## src/rtl/riscv_ctrl_pkg.sv

```systemverilog
// rtl/riscv_ctrl_pkg.sv - shared states, opcodes and select encodings for the multi-cycle controller
package riscv_ctrl_pkg;

  typedef enum logic [3:0] {
    S_IDLE,
    S_FETCH,
    S_DECODE,
    S_MEMADR,
    S_MEMREAD,
    S_MEMWB,
    S_MEMWRITE,
    S_EXEC_R,
    S_EXEC_I,
    S_ALUWB,
    S_BRANCH,
    S_JAL,
    S_TRAP
  } state_t;

  // Which flavour of ALU operation the current state asks the decoder for
  typedef enum logic [1:0] {
    ALU_CLS_ADD,
    ALU_CLS_SUB,
    ALU_CLS_R,
    ALU_CLS_I
  } alu_cls_t;

  localparam logic [6:0] OP_LOAD   = 7'b0000011;
  localparam logic [6:0] OP_STORE  = 7'b0100011;
  localparam logic [6:0] OP_RTYPE  = 7'b0110011;
  localparam logic [6:0] OP_ITYPE  = 7'b0010011;
  localparam logic [6:0] OP_BRANCH = 7'b1100011;
  localparam logic [6:0] OP_JAL    = 7'b1101111;
  localparam logic [6:0] OP_SYSTEM = 7'b1110011;

  localparam logic [3:0] ALU_ADD  = 4'b0000;
  localparam logic [3:0] ALU_SUB  = 4'b0001;
  localparam logic [3:0] ALU_AND  = 4'b0010;
  localparam logic [3:0] ALU_OR   = 4'b0011;
  localparam logic [3:0] ALU_XOR  = 4'b0100;
  localparam logic [3:0] ALU_SLL  = 4'b0101;
  localparam logic [3:0] ALU_SRL  = 4'b0110;
  localparam logic [3:0] ALU_SRA  = 4'b0111;
  localparam logic [3:0] ALU_SLT  = 4'b1000;
  localparam logic [3:0] ALU_SLTU = 4'b1001;

  localparam logic [1:0] SRC_A_PC    = 2'b00;
  localparam logic [1:0] SRC_A_OLDPC = 2'b01;
  localparam logic [1:0] SRC_A_RS1   = 2'b10;

  localparam logic [1:0] SRC_B_RS2  = 2'b00;
  localparam logic [1:0] SRC_B_IMM  = 2'b01;
  localparam logic [1:0] SRC_B_FOUR = 2'b10;

  localparam logic [1:0] RES_ALUOUT = 2'b00;
  localparam logic [1:0] RES_MEM    = 2'b01;
  localparam logic [1:0] RES_ALU    = 2'b10;

  localparam logic PC_SRC_ALU    = 1'b0;
  localparam logic PC_SRC_ALUOUT = 1'b1;

endpackage

```

## src/rtl/riscv_alu_decoder.sv

```systemverilog
// rtl/riscv_alu_decoder.sv - combinational ALU operation decode from state class and funct fields
module riscv_alu_decoder
  import riscv_ctrl_pkg::*;
(
  input  alu_cls_t   alu_cls,
  input  logic [2:0] funct3,
  input  logic       funct7_5,
  output logic [3:0] alu_control
);

  logic alt;

  // IR[30] selects SUB only for register ops; shifts honour it for both R and I
  assign alt = funct7_5;

  always_comb begin
    alu_control = ALU_ADD;
    case (alu_cls)
      ALU_CLS_ADD: alu_control = ALU_ADD;
      ALU_CLS_SUB: alu_control = ALU_SUB;
      ALU_CLS_R, ALU_CLS_I: begin
        case (funct3)
          3'b000:  alu_control = (alu_cls == ALU_CLS_R && alt) ? ALU_SUB : ALU_ADD;
          3'b001:  alu_control = ALU_SLL;
          3'b010:  alu_control = ALU_SLT;
          3'b011:  alu_control = ALU_SLTU;
          3'b100:  alu_control = ALU_XOR;
          3'b101:  alu_control = alt ? ALU_SRA : ALU_SRL;
          3'b110:  alu_control = ALU_OR;
          default: alu_control = ALU_AND;
        endcase
      end
      default: alu_control = ALU_ADD;
    endcase
  end

endmodule

```

## src/rtl/multicycle_ctrl.sv

```systemverilog
// rtl/multicycle_ctrl.sv - multi-cycle RV32I-subset control sequencer with memory timeout and retire counter
module multicycle_ctrl
  import riscv_ctrl_pkg::*;
#(
  parameter int MEM_TIMEOUT = 255,
  parameter int CNT_W       = 32
) (
  input  logic             clk,
  input  logic             reset,
  input  logic [6:0]       opcode,
  input  logic [2:0]       funct3,
  input  logic             funct7_5,
  input  logic             zero,
  input  logic             mem_ready,
  output logic             mem_req,
  output logic             mem_we,
  output logic             iord,
  output logic             ir_we,
  output logic             pc_we,
  output logic             pc_src,
  output logic             rf_we,
  output logic [1:0]       alu_src_a,
  output logic [1:0]       alu_src_b,
  output logic [3:0]       alu_control,
  output logic [1:0]       result_src,
  output logic             beq,
  output logic             halted,
  output logic             err,
  output logic [CNT_W-1:0] retired
);

  localparam int TO_W = (MEM_TIMEOUT < 2) ? 1 : $clog2(MEM_TIMEOUT + 1);
  localparam logic [TO_W-1:0] TO_LAST = TO_W'(MEM_TIMEOUT - 1);

  state_t           state, state_nx;
  alu_cls_t         alu_cls;
  logic [TO_W-1:0]  to_cnt;
  logic [CNT_W-1:0] retired_q;
  logic             err_q;
  logic             mem_wait;
  logic             err_set;
  logic             retire;

  riscv_alu_decoder u_alu_dec (
    .alu_cls     (alu_cls),
    .funct3      (funct3),
    .funct7_5    (funct7_5),
    .alu_control (alu_control)
  );

  always_comb begin
    state_nx   = state;
    alu_cls    = ALU_CLS_ADD;
    mem_req    = 1'b0;
    mem_we     = 1'b0;
    iord       = 1'b0;
    ir_we      = 1'b0;
    pc_we      = 1'b0;
    pc_src     = PC_SRC_ALU;
    rf_we      = 1'b0;
    alu_src_a  = SRC_A_PC;
    alu_src_b  = SRC_B_RS2;
    result_src = RES_ALUOUT;
    beq        = 1'b0;
    mem_wait   = 1'b0;
    err_set    = 1'b0;
    retire     = 1'b0;

    case (state)
      S_IDLE: state_nx = S_FETCH;

      S_FETCH: begin
        mem_req   = 1'b1;
        alu_src_a = SRC_A_PC;
        alu_src_b = SRC_B_FOUR;
        if (mem_ready) begin
          ir_we    = 1'b1;
          pc_we    = 1'b1;
          pc_src   = PC_SRC_ALU;
          state_nx = S_DECODE;
        end else begin
          mem_wait = 1'b1;
        end
      end

      // Branch/jump target is formed here so BRANCH and JAL can load PC from ALUOut
      S_DECODE: begin
        alu_src_a = SRC_A_OLDPC;
        alu_src_b = SRC_B_IMM;
        case (opcode)
          OP_LOAD, OP_STORE: state_nx = S_MEMADR;
          OP_RTYPE:          state_nx = S_EXEC_R;
          OP_ITYPE:          state_nx = S_EXEC_I;
          OP_BRANCH:         state_nx = S_BRANCH;
          OP_JAL:            state_nx = S_JAL;
          OP_SYSTEM:         state_nx = S_TRAP;
          default: begin
            state_nx = S_TRAP;
            err_set  = 1'b1;
          end
        endcase
      end

      S_MEMADR: begin
        alu_src_a = SRC_A_RS1;
        alu_src_b = SRC_B_IMM;
        state_nx  = (opcode == OP_STORE) ? S_MEMWRITE : S_MEMREAD;
      end

      S_MEMREAD: begin
        mem_req = 1'b1;
        iord    = 1'b1;
        if (mem_ready) state_nx = S_MEMWB;
        else           mem_wait = 1'b1;
      end

      S_MEMWB: begin
        rf_we      = 1'b1;
        result_src = RES_MEM;
        state_nx   = S_FETCH;
        retire     = 1'b1;
      end

      S_MEMWRITE: begin
        mem_req = 1'b1;
        mem_we  = 1'b1;
        iord    = 1'b1;
        if (mem_ready) begin
          state_nx = S_FETCH;
          retire   = 1'b1;
        end else begin
          mem_wait = 1'b1;
        end
      end

      S_EXEC_R: begin
        alu_src_a = SRC_A_RS1;
        alu_src_b = SRC_B_RS2;
        alu_cls   = ALU_CLS_R;
        state_nx  = S_ALUWB;
      end

      S_EXEC_I: begin
        alu_src_a = SRC_A_RS1;
        alu_src_b = SRC_B_IMM;
        alu_cls   = ALU_CLS_I;
        state_nx  = S_ALUWB;
      end

      S_ALUWB: begin
        rf_we      = 1'b1;
        result_src = RES_ALUOUT;
        state_nx   = S_FETCH;
        retire     = 1'b1;
      end

      S_BRANCH: begin
        alu_src_a = SRC_A_RS1;
        alu_src_b = SRC_B_RS2;
        alu_cls   = ALU_CLS_SUB;
        if (funct3 == 3'b000 || funct3 == 3'b001) begin
          state_nx = S_FETCH;
          retire   = 1'b1;
          if ((funct3 == 3'b000) == zero) begin
            pc_we  = 1'b1;
            pc_src = PC_SRC_ALUOUT;
            beq    = 1'b1;
          end
        end else begin
          state_nx = S_TRAP;
          err_set  = 1'b1;
        end
      end

      S_JAL: begin
        alu_src_a  = SRC_A_OLDPC;
        alu_src_b  = SRC_B_FOUR;
        rf_we      = 1'b1;
        result_src = RES_ALU;
        pc_we      = 1'b1;
        pc_src     = PC_SRC_ALUOUT;
        state_nx   = S_FETCH;
        retire     = 1'b1;
      end

      S_TRAP: state_nx = S_TRAP;

      default: state_nx = S_IDLE;
    endcase

    // The last tolerated wait cycle overrides whatever the state wanted next
    if (mem_wait && to_cnt == TO_LAST) begin
      state_nx = S_TRAP;
      err_set  = 1'b1;
    end
  end

  always_ff @(posedge clk) begin
    if (!reset) begin
      state     <= S_IDLE;
      to_cnt    <= '0;
      err_q     <= 1'b0;
      retired_q <= '0;
    end else begin
      state <= state_nx;
      if (mem_wait && state_nx == state) to_cnt <= to_cnt + 1'b1;
      else                               to_cnt <= '0;
      if (err_set) err_q <= 1'b1;
      if (retire)  retired_q <= retired_q + 1'b1;
    end
  end

  assign halted  = (state == S_TRAP);
  assign err     = err_q;
  assign retired = retired_q;

endmodule

```

## config.mk

```make
export PLATFORM = asap7
export DESIGN_NAME = multicycle_ctrl
export DESIGN_NICKNAME = d
export VERILOG_FILES = /design/src/rtl/riscv_ctrl_pkg.sv /design/src/rtl/riscv_alu_decoder.sv /design/src/rtl/multicycle_ctrl.sv
export SDC_FILE = /design/constraint.sdc
export NUM_CORES = 1
export LEC_CHECK = 0
export BUFFER_PORTS_ARGS = -buffer_cell BUFx4_ASAP7_75t_R
export CELL_PAD_IN_SITES_DETAIL_PLACEMENT = 0
export CELL_PAD_IN_SITES_GLOBAL_PLACEMENT = 2
export CORE_ASPECT_RATIO = 0.8
export CORE_MARGIN = 1
export CORE_UTILIZATION = 34
export CORNER = BC
export DETAILED_ROUTE_END_ITERATION = 6
export PLACE_DENSITY_LB_ADDON = 0.15
export REMOVE_ABC_BUFFERS = 1
export SETUP_SLACK_MARGIN = 2.0
export SLEW_MARGIN = 20
export SYNTH_ARGS = -nofsm -noshare
export SYNTH_HDL_FRONTEND = slang
export SYNTH_HIERARCHICAL = 1
export SYNTH_MINIMUM_KEEP_SIZE = 0
export SYNTH_SLANG_ARGS = --single-unit
```

## constraint.sdc

```tcl
# times in ps, capacitances in fF
create_clock -name clk -period 240 [get_ports clk]
set_clock_uncertainty 5 [all_clocks]
set_input_delay 12 -clock clk [delete_from_list [all_inputs] [get_ports clk]]
set_output_delay 12 -clock clk [all_outputs]
set_load 2 [all_outputs]
```

# After elaboration in Yosys (flattened, before gate mapping)
# Cells that the tools add are included.
# W data, S select, Z words.
dict set report word_totals {
  register_bits 45
  latch_bits 0
  ramBits 0
  romBits 0
  inputBits 15
  out_inout_bits 52
  elab_cells 92
  memories 0
}
dict set report classes {
  n_addsub 2
  n_mul 0
  div 0
  order_cmp 0
  n_eq_ne 31
  shifts 0
  n_mux 35
  n_bitwise 0
  reduce_logical 20
}
# op count
set ops {}
lappend ops {{$pmux W4 S9} 1}
lappend ops {{$add A32 B1 Y32 const B} 1}
lappend ops {{$pmux W4 S7} 1}
lappend ops {{$eq A7 B7 Y1 const B} 3}
lappend ops {{$eq A4 B4 Y1 const B} 5}
lappend ops {{$mux W4} 5}
lappend ops {{$pmux W4 S5} 1}
lappend ops {{$mux W1} 17}
lappend ops {{$eq A4 B3 Y1 const B} 4}
lappend ops {{$eq A7 B6 Y1 const B} 2}
lappend ops {{$pmux W2 S2} 3}
lappend ops {{$pmux W4 S3} 1}
lappend ops {{$reduce_or A2 Y1} 6}
lappend ops {{$eq A3 B3 Y1 const B} 3}
lappend ops {{$reduce_or A3 Y1} 3}
lappend ops {{$add A8 B1 Y8 const B} 1}
lappend ops {{$eq A4 B2 Y1 const B} 2}
lappend ops {{$eq A8 B8 Y1 const B} 1}
lappend ops {{$reduce_or A4 Y1} 2}
lappend ops {{$eq A7 B2 Y1 const B} 1}
lappend ops {{$eq A7 B5 Y1 const B} 1}
lappend ops {{$reduce_or A7 Y1} 1}
lappend ops {{$eq A3 B2 Y1 const B} 2}
lappend ops {{$pmux W1 S3} 2}
lappend ops {{15 further kinds} 19}

# Depth between registers and ports, before layout
# Gate-level depths: netlist of run 1.
dict set report logic_depth {
  depth_word 8
  depth_mapped 8
  mapped_depth_nobuf 6
}

# Cells and area by module
# The synthesis of run 1 kept the hierarchy.
# module instances cells_each area_each_um2 seq_area_each_um2
set modules_own_cells {}
lappend modules_own_cells {multicycle_ctrl 1 324 38.841 13.122}
lappend modules_own_cells {riscv_alu_decoder 1 12 1.166 0.000}

# Worst setup path before layout of run 1
# Ideal clock, no wire load.
dict set report synth_timing {
  kind {register to register}
  startpoint {register state[1]}
  endpoint {register retired_q[25] (netlist: retired[25])}
  setup_time_ps 15.1
  arrival_time_ps 210.0
  required_ps 219.9
  path_slack_ps 10.0
  stages_incl_launch_ff 9
  n_path_buf 2
  period_less_slack_ps 230.0
  cell_sequence {DFFHQNx1 INVx2 AND4x1 AO32x1 BUFx2 OA21x2 BUFx3 AND4x1 OA21x2}
}
dict set report synth_between {
  elab_chain_len 3
  elab_cells_between_ends 7
  cone_classes {5 x eq/ne; 1 x mux; 1 x reduce/logical}
}
# item line_no
set synth_lines {}
lappend synth_lines {{start, declared} multicycle_ctrl.sv:35} ;# state_t state, state_nx;
lappend synth_lines {{start signal, assigned} multicycle_ctrl.sv:205} ;# state <= state_nx;
lappend synth_lines {{$eq A4 B4 Y1 or $eq A4 B3 Y1 (tied branches)} multicycle_ctrl.sv:69} ;# case (state)
lappend synth_lines {{$reduce_or A3 Y1 (no source line)} --}
lappend synth_lines {{$pmux W1 S3 (*)} multicycle_ctrl.sv:69}
lappend synth_lines {{end signal, assigned} multicycle_ctrl.sv:209} ;# if (retire) retired_q <= retired_q + 1'b1;
lappend synth_lines {{end, declared} multicycle_ctrl.sv:38} ;# logic [CNT_W-1:0] retired_q;
# Mark *: on every way between the ends. The rest lies on a longest branch, timed or not.
# A chain may end at the register's enable or synchronous reset.

# Worst setup path after layout of run 1
dict set report layout_timing {
  startpoint {register state[2]}
  endpoint {output port alu_control[0]}
}
dict set report layout_between {
  elab_chain_len 7
  elab_cells_between_ends 13
  cone_classes {6 x eq/ne; 4 x mux; 3 x reduce/logical}
}
# item line_no
set layout_lines {}
lappend layout_lines {{$eq A4 B4 Y1 or $eq A4 B3 Y1 (tied branches)} multicycle_ctrl.sv:69}
lappend layout_lines {{$pmux W2 S3 (*)} multicycle_ctrl.sv:69}
lappend layout_lines {{net alu_cls[1]} multicycle_ctrl.sv:36} ;# alu_cls_t alu_cls;
lappend layout_lines {{$eq A2 B2 Y1} {riscv_alu_decoder.sv:18, riscv_alu_decoder.sv:23}}
lappend layout_lines {{$logic_and A1 B1 Y1} riscv_alu_decoder.sv:23} ;# 3'b000: alu_control = (alu_cls == ALU_CLS_R && alt) ? ALU_SUB : ALU_ADD;
lappend layout_lines {{$mux W1} riscv_alu_decoder.sv:23}
lappend layout_lines {{$pmux W4 S7} riscv_alu_decoder.sv:22} ;# case (funct3)
lappend layout_lines {{$pmux W4 S3 (*)} riscv_alu_decoder.sv:18} ;# case (alu_cls)
lappend layout_lines {{end, declared} multicycle_ctrl.sv:24} ;# output logic [3:0] alu_control,
# Mark *: on every way through the listed nets, which the timed path passes. The rest lies on a longest branch.

==> impl_metrics.tcl, run 1 <==
set metrics [dict create \
    status "completed" \
    dieHeight_um 11.7 \
    final_common_cell "BUFx4" \
    synth_xor_area_share_pct 4.01 \
    dp_cells 476 \
    endpoint "alu_control[0]" \
    slowest_stage "DFFHQNx1" \
    crit_type "flop to output port" \
    dpl_cell_area_um2 49.3 \
    crit_arrival_ps 214 \
    fin_crit_ps 231 \
    slew_headroom_pct 79.9 \
    cts.htree.levels 2 \
    grt_pass1_wl_um 1440 \
    synth_fa_ha_area_share_pct 0 \
    rows 35 \
    grt.m2_usage_pct 17.1 \
    synth_compound_area_share_pct 23.3 \
    worstReg2RegStart "state[3]" \
    floorplan.die_area_um2 165 \
    viasPerCell 6.68 \
    reg2regPathDepth 6 \
    most-common-layout-cells "BUFx4 (70), DFFHQNx1 (45), INVx1 (44)" \
    coreArea_um2 114 \
    finalHoldWorstSlack_ps 4.70 \
    grt_util_m3_pct 11.1 \
    netlist.area_leader.share_pct 32.8 \
    combPwrFrac_pct 19.2 \
    cts.clk_slew.worst_paths_ps 21 \
    clk_latency_ps 44 \
    ys_seq_area_share_pct 32.8 \
    gr-total-overflow 0 \
    timing.rr.end "retired[25]" \
    internal_power_mw 0.404 \
    synth_area_per_cell_um2 0.119 \
    top_usage_layer "M2" \
    power.switching_mw 0.153 \
    drt_iter0_drc 85 \
    worst_pin_slew_ps 64.2 \
    register_area_um2 13.1 \
    cp-start-kind "flop" \
    power_mw 0.558 \
    ant_nets 0 \
    gp_congestion 0.542 \
    cts_buffers 5 \
    drt-wirelength-per-cell_um 1.82 \
    initial_core_util_pct 35.0 \
    cts_tree "built" \
    fmax_mhz 4330 \
    ys_types 31 \
    die_width_um 14.1 \
    grt_use_total_pct 6.72 \
    grt_max_degree 38 \
    yosysWarnings 33 \
    synth_cells 336 \
    peakVddDrop_v 0.00300 \
    drt_first_pass_iters 4 \
    synthTopCellsByArea "DFFHQNx1 (33%), AND3x1 (7.4%), AND2x2 (5.7%)" \
    drive_gt1_share_pct 43.7 \
    cap_violations 0 \
    slew_violations 0 \
    multi_input_area_um2 23.6 \
    synth_comb_area_leader "simple AND/OR/NAND/NOR gates" \
    cts-root-buf "BUFx4" \
    clock_sinks 45 \
    n_antenna_cell 0 \
    tns_ps 0 \
    ctsLongestPathBuffers 2 \
    yosys.area_share.simple_pct 31.6 \
    syn_area_um2 40.0 \
    drc 0 \
    startpoint "state[2]" \
    period_share_pct 96.3 \
    fin_area_um2 50.6 \
    reg2reg_slack_ps 17 \
    p_leak_nw 35.9 \
    dp_hpwl_um 691 \
    hold_depth 4 \
    p_clk_share_pct 28.9 \
    layout.nets 433 \
    yosys.area.top_type "DFFHQNx1" \
    worstPathCellList "INVx1 > BUFx3 > AND3x1 > AO21x2 > OR2x2 > OA31x2 > BUFx4f" \
    wirelength_um 889 \
    swShare_pct 27.5 \
    hold_path.class "input pin to flop" \
    cp_slowest_stage_delay_ps 47 \
    grt_pass1_vias 3028 \
    cp_max_fo 5 \
    cp.required_ps 223 \
    setup-violations-final 0 \
    synthToLayoutAreaGrowth_pct 26.5 \
    endpoint_kind "output port" \
    ys_ff_latch 45 \
    io_buffers 66 \
    rsz0062_at_grt "false" \
    p_per_area_nw_per_um2 11000 \
    num_vias 3266 \
    use_m4_pct 3.38 \
    power_frac_seq_pct 51.9 \
    stdcell_count 489 \
    fillers 631 \
    hold_violations 0 \
    io_pins 67 \
]
[sequential cells by signal, indices dropped and copies added (netlist names)]
signal   flops
err          1
to_cnt       8
retired     32
state        4
[layout make-up]
class	instances	area share (%)
flip-flops and latches	45	25.9
clock buffers	6	1.15
well taps	70	4.03
clock inverters	2	0.346
repair buffers	92	17.9
multi-input cells	228	46.6
inverters	46	4.03
[power by group through the flow]
stage / Clock, mW / Combinational (mW) / Sequential, mW
floorplan: 0 / 0.0553 / 0.305
global placement: 0 / 0.103 / 0.301
CTS: 0.165 / 0.107 / 0.290
finish: 0.161 / 0.107 / 0.290
detailed placement: 0 / 0.102 / 0.301
global route: 0.173 / 0.112 / 0.290
[metrics by stage]
stage / utilization (%) / setup WS [ps]
6_report: 44.3 / 8.94
5_1_grt: 44.3 / 2.27
4_1_cts: 44.2 / 3.29
3_5_place_dp: 43.2 / 16.5
3_3_place_gp: 43.2 / 19.4
2_1_floorplan: - / 2.50
[critical path: cells and delay by family (launching register included)]
family          cells  cell delay, ps
flops               1              47
simple gates        2              36
compound gates      2              40
buf+inv             3              46
[Yosys cell counts]
library cell and instances:
OR5x1 5, INVx1 45, AND2x2 26, OA211x2 11, OA21x2 19, AND3x1 34
BUFx2 13, XOR2x2 3, BUFx3 4, OR2x2 8, XNOR2x2 7, OAI21x1 16
NOR3x1 3, NOR2x1 13, AO32x1 1, AO22x1 2, AO21x1 16, OR3x1 24
AO221x1 1, AOI211x1 2, AND4x1 9, DFFHQNx1 45, OR4x1 9, AND3x2 1
AO211x2 2, AO21x2 1, OA31x2 2, INVx2 1, AOI22x1 1, NAND2x1 5
AOI21x1 7
[worst min-delay path by stage]
stage | end | start
6_report | state[3] | funct3[1]
5_1_grt | state[3] | funct3[1]
4_1_cts | state[3] | funct3[1]
3_5_place_dp | to_cnt[5] | to_cnt[5]
3_3_place_gp | to_cnt[5] | to_cnt[5]
2_1_floorplan | retired[11] | reset
[cell families (layout without fill, tap and decap cells)]
group                     Yosys count  after routing
AOI/OAI and AO/OA                  81             81
xor gates and xnor gates           10             10
buffers and inverters              63            146
DFF                                45             45
and+or+nand+nor                   137            137
[per-layer routing]
metal | wire, um | share of wire, %
M2 | 406 | 46
M3 | 350 | 39
M4 | 106 | 12
M5 | 26 | 2.9
M6 | 0 | 0
M7 | 0 | 0
[timing repair]
action                                  in CTS  in global routing
endpoints found under the setup margin       4                  1
hold endpoints to repair                    11                  0
pin swaps                                    0                  1
cloned                                       0                  0
hold buffers                                 1                  0
setup buffers                                3                  1
resized for setup                            3                  1
Note: power is estimated with default switching activity, not from simulation.
==> run 2: changes to the inputs <==
- PLACE_DENSITY: unset -> 0.77
- PLACE_DENSITY_LB_ADDON: 0.15 -> unset
==> impl_metrics.tcl, run 2 (same netlist as run 1, synthesis figures left out) <==
set metrics [dict create \
    slew_headroom_pct 79.0 \
    ant_nets 0 \
    cts.htree.levels 2 \
    grt_pass1_wl_um 1430 \
    grt_max_degree 38 \
    synthToLayoutAreaGrowth_pct 27.2 \
    cap_violations 0 \
    endpoint_kind "output port" \
    viasPerCell 6.57 \
    io_pins 67 \
    largest_reg_flops 32 \
    gp_congestion 0.543 \
    num_vias 3221 \
    rsz0062_at_grt "false" \
    status "completed" \
    drive_gt1_share_pct 44.3 \
    setup-violations-final 0 \
    cts-root-buf "BUFx4" \
    worst_pin_slew_ps 67.1 \
    setup_slack_ps 8.08 \
    hold_violations 0 \
    hold_path.class "input pin to flop" \
    drt_iter0_drc 67 \
    wirelength_um 902 \
    drt_first_pass_iters 3 \
    crit_arrival_ps 215 \
    worstPathCellList "INVx3 > AND2x4 > AND3x1 > AO21x2 > OR2x2 > OA31x2 > BUFx4f" \
    coreArea_um2 114 \
    fmax_mhz 4310 \
    cp_max_fo 5 \
    n_antenna_cell 0 \
    period_share_pct 96.6 \
    tns_ps 0 \
    stdcell_count 490 \
    dp_cells 474 \
    drt-wirelength-per-cell_um 1.84 \
    cp-start-kind "flop" \
    cp.required_ps 223 \
    peakVddDrop_v 0.00318 \
    most-common-layout-cells "BUFx4 (70), INVx1 (44), DFFHQNx1 (44)" \
    rows 35 \
    floorplan.die_area_um2 165 \
    cts_buffers 5 \
    io_buffers 66 \
    fin_crit_ps 232 \
    grt_use_total_pct 6.66 \
    layout.nets 434 \
    dieHeight_um 11.7 \
    grt_pass1_vias 2965 \
    cp_slowest_stage_delay_ps 52 \
    p_leak_nw 36.2 \
    crit_type "flop to output port" \
    clk_latency_ps 44 \
    preCtsSetupSlack_ps 15.8 \
    clock_sinks 45 \
    p_per_area_nw_per_um2 11100 \
    fillers 631 \
    cts_tree "built" \
    slew_violations 0 \
    dp_hpwl_um 680 \
    final_common_cell "BUFx4" \
    die_width_um 14.1 \
    ctsLongestPathBuffers 2 \
    gr-total-overflow 0 \
    initial_core_util_pct 35.0 \
    drc 0 \
    slowest_stage "DFFHQNx2" \
    cts.clk_slew.worst_paths_ps 21 \
]
==> run 2: cell types whose count changed in the layout (fill, tap and decap cells not counted) <==
cell and delta:
BUFx6f +1, AND3x1 -1, AND2x2 -1, INVx2 -1, BUFx3 -1, BUFx4f +1, AND2x4 +1, AND3x2 +1
DFFHQNx2 +1, INVx3 +1, DFFHQNx1 -1
==> run 2: layer usage <==
layer  up-vias  GRT usage, %  wire (um)  part of all wire (%)
M1        1328             -          -                     -
M2        1703          17.1        418                    46
M3         165          10.8        366                    41
M4          25          3.12         93                    10
M5           0          1.94         22                   2.4
M6           0             0          0                     0
M7           -             0          0                     0
==> run 2: final cells by class <==
| cell class | instances | area [um2] | area share [%] |
|---|---|---|---|
| clock buffer | 6 | 0.583 | 1.15 |
| multi-input combinational | 228 | 23.6 | 46.5 |
| tap | 70 | 2.04 | 4.01 |
| timing repair buffer | 93 | 9.24 | 18.2 |
| inverter | 46 | 2.06 | 4.04 |
| sequential | 45 | 13.1 | 25.8 |
| clock inverter | 2 | 0.175 | 0.344 |
==> run 2: repair_timing <==
| item | CTS | global route |
|---|---|---|
| setup buffers | 4 | 4 |
| hold endpoints to repair | 12 | 0 |
| resized for setup | 8 | 3 |
| setup endpoints to repair | 5 | 2 |
| pin swaps | 0 | 3 |
| hold buffers | 1 | 0 |
==> run 2: stage by stage <==
stage	hold slack [ps]	utilization [%]	power, mW	area, um2
after floorplan	6.46	-	0.360	38.7
after global placement	42.2	43.0	0.402	49.1
after detailed placement	42.5	43.0	0.401	49.1
after CTS	3.37	44.2	0.565	50.5
after global routing	4.20	44.5	0.580	50.9
final	5.37	44.5	0.563	50.9
==> run 2: critical path: cells and delay by family, from the launching register on <==
kind | cells | cell delay [ps]
and+or+nand+nor | 3 | 52
DFF | 1 | 52
AOI/OAI and AO/OA | 2 | 39
buffers and inverters | 2 | 26
==> run 2: final timing paths <==
kind              startpoint              to  slack, ps  cells past startpoint
setup / recovery    state[0]  alu_control[0]          8                      7
hold / removal     funct3[1]        state[3]          5                      4
setup reg to reg  retired[1]     retired[12]         11                      6
hold reg to reg    to_cnt[2]       to_cnt[2]         43                      2
==> run 2: power breakdown <==
part	internal, mW	switching (mW)
clock network	0.0613	0.101
logic	0.0589	0.0511
registers	0.286	0.00374
==> run 3: changes to the inputs <==
- CELL_PAD_IN_SITES_GLOBAL_PLACEMENT: 2 -> 1
- CORE_UTILIZATION: 34 -> 43
- PLACE_DENSITY: 0.77 -> 0.78
==> impl_metrics.tcl, run 3 (same netlist as run 1, synthesis figures left out) <==
set metrics [dict create \
    startpoint "state[3]" \
    cts-root-buf "BUFx4" \
    worstReg2RegStart "state[0]" \
    grt_use_total_pct 7.35 \
    ant_nets 0 \
    viasPerCell 6.71 \
    slew_headroom_pct 79.7 \
    layout.nets 429 \
    fillers 491 \
    fmax_mhz 4330 \
    clk_latency_ps 44 \
    hold_path.class "input pin to flop" \
    coreArea_um2 89.9 \
    largest_reg_flops 32 \
    dp_hpwl_um 630 \
    p_leak_nw 36.5 \
    die_width_um 12.8 \
    combPwrFrac_pct 16.1 \
    power.switching_mw 0.152 \
    cts_buffers 5 \
    cts.clk_slew.worst_paths_ps 19 \
    cap_violations 0 \
    period_share_pct 96.3 \
    power_frac_seq_pct 43.9 \
    initial_core_util_pct 44.5 \
    most-common-layout-cells "BUFx4 (71), DFFHQNx1 (45), INVx1 (43)" \
    grt_max_degree 38 \
    grt_pass1_vias 2916 \
    fin_util_pct 56.6 \
    slowest_stage "DFFHQNx1" \
    cp_max_fo 10 \
    timing.rr.end "retired[22]" \
    cp_slowest_stage_delay_ps 45 \
    dieHeight_um 10.6 \
    io_buffers 66 \
    crit_arrival_ps 214 \
    drt_first_pass_iters 4 \
    gr-total-overflow 0 \
    hold_depth 4 \
    setup-violations-final 0 \
    setup_slack_ps 8.88 \
    rsz0062_at_grt "false" \
    n_antenna_cell 0 \
    p_per_area_nw_per_um2 13000 \
    endpoint "pc_we" \
    wirelength_um 815 \
    hold_violations 0 \
    rows 31 \
    num_vias 3203 \
    cts_tree "built" \
    cp.required_ps 223 \
    drt-wirelength-per-cell_um 1.71 \
    crit_type "flop to output port" \
    swShare_pct 23.1 \
    drt_iter0_drc 97 \
    reg2reg_slack_ps 12 \
    cts.htree.levels 2 \
    p_clk_share_pct 40.1 \
    ctsLongestPathBuffers 2 \
    final_common_cell "BUFx4" \
    reg2regPathDepth 6 \
    clock_sinks 45 \
    drive_gt1_share_pct 43.6 \
    gp_congestion 0.527 \
    preCtsSetupSlack_ps 11.5 \
    grt_pass1_wl_um 1320 \
    tns_ps 0 \
    status "completed" \
    slew_violations 0 \
    drc 0 \
    peakVddDrop_v 0.00698 \
    fin_crit_ps 231 \
    endpoint_kind "output port" \
    floorplan.die_area_um2 136 \
    cp_common_cell "BUFx3" \
    internal_power_mw 0.509 \
    cp-start-kind "flop" \
    io_pins 67 \
    worstPathCellList "BUFx6f > BUFx3 > AND4x1 > BUFx3 > AND2x2 > OR3x1 > BUFx4" \
    synthToLayoutAreaGrowth_pct 27.3 \
    worst_pin_slew_ps 65.0 \
]
run 3: cell count changes in the layout (fill, tap and decap cells not counted), moves of 2 or more:
cell	previous run	this run
INVx2	1	3
BUFx3	23	18
INVx3	2	0
BUFx24	0	2
BUFx4f	2	0
run 3: layout make-up:
class | count | area [um2] | area share (%)
flip-flops and latches | 45 | 13.1 | 25.8
repair buffers | 88 | 8.82 | 17.3
clock buffers | 8 | 1.46 | 2.86
inverters | 46 | 2.06 | 4.04
well taps | 62 | 1.81 | 3.55
multi-input cells | 228 | 23.6 | 46.4
run 3: layer usage:
metal / share of wire (%) / wire [um] / GRT usage [%] / up-vias
M1: - / - / - / 1318
M2: 45 / 363 / 18.0 / 1682
M3: 41 / 337 / 12.5 / 178
M4: 11 / 89 / 3.45 / 25
M5: 2.9 / 24 / 2.23 / 0
M6: 0 / 0 / 0 / 0
M7: 0 / 0 / 0 / -
run 3: worst min path at each step:
stage	slack [ps]	startpoint	to
after CTS	4	funct3[1]	state[3]
final	5	funct3[1]	state[3]
after detailed placement	42	err	err
after global routing	4	funct3[1]	state[3]
after global placement	42	to_cnt[2]	to_cnt[2]
after floorplan	6	reset	retired[11]
run 3: worst max-delay path, delay by kind of cell (launching register included):
family	cells	cell delay (ps)
simple gates	3	57
flops	1	45
buf+inv	4	68
run 3: power groups by stage:
| stage | Combinational [mW] | Sequential (mW) | Clock, mW |
|---|---|---|---|
| 2_1_floorplan | 0.0553 | 0.305 | 0 |
| 3_3_place_gp | 0.0999 | 0.301 | 0 |
| 3_5_place_dp | 0.0997 | 0.301 | 0 |
| 4_1_cts | 0.104 | 0.290 | 0.267 |
| 5_1_grt | 0.110 | 0.290 | 0.276 |
| 6_report | 0.106 | 0.290 | 0.265 |
run 3: repair_timing:
item                       4_1_cts  5_1_grt
hold buffers                     1        0
setup buffers                    3        0
resized for setup                3        5
pin swaps                        0        1
hold endpoints to repair        11        0
setup endpoints to repair        4        1
run 3: through the flow:
step	std cells	area (um2)	hold WS, ps	power (mW)
floorplan	319	38.7	6.46	0.360
global placement	465	48.8	42.3	0.401
detailed placement	465	48.8	42.4	0.401
CTS	477	50.7	4.32	0.661
global route	477	50.9	4.39	0.677
finish	477	50.9	5.01	0.661
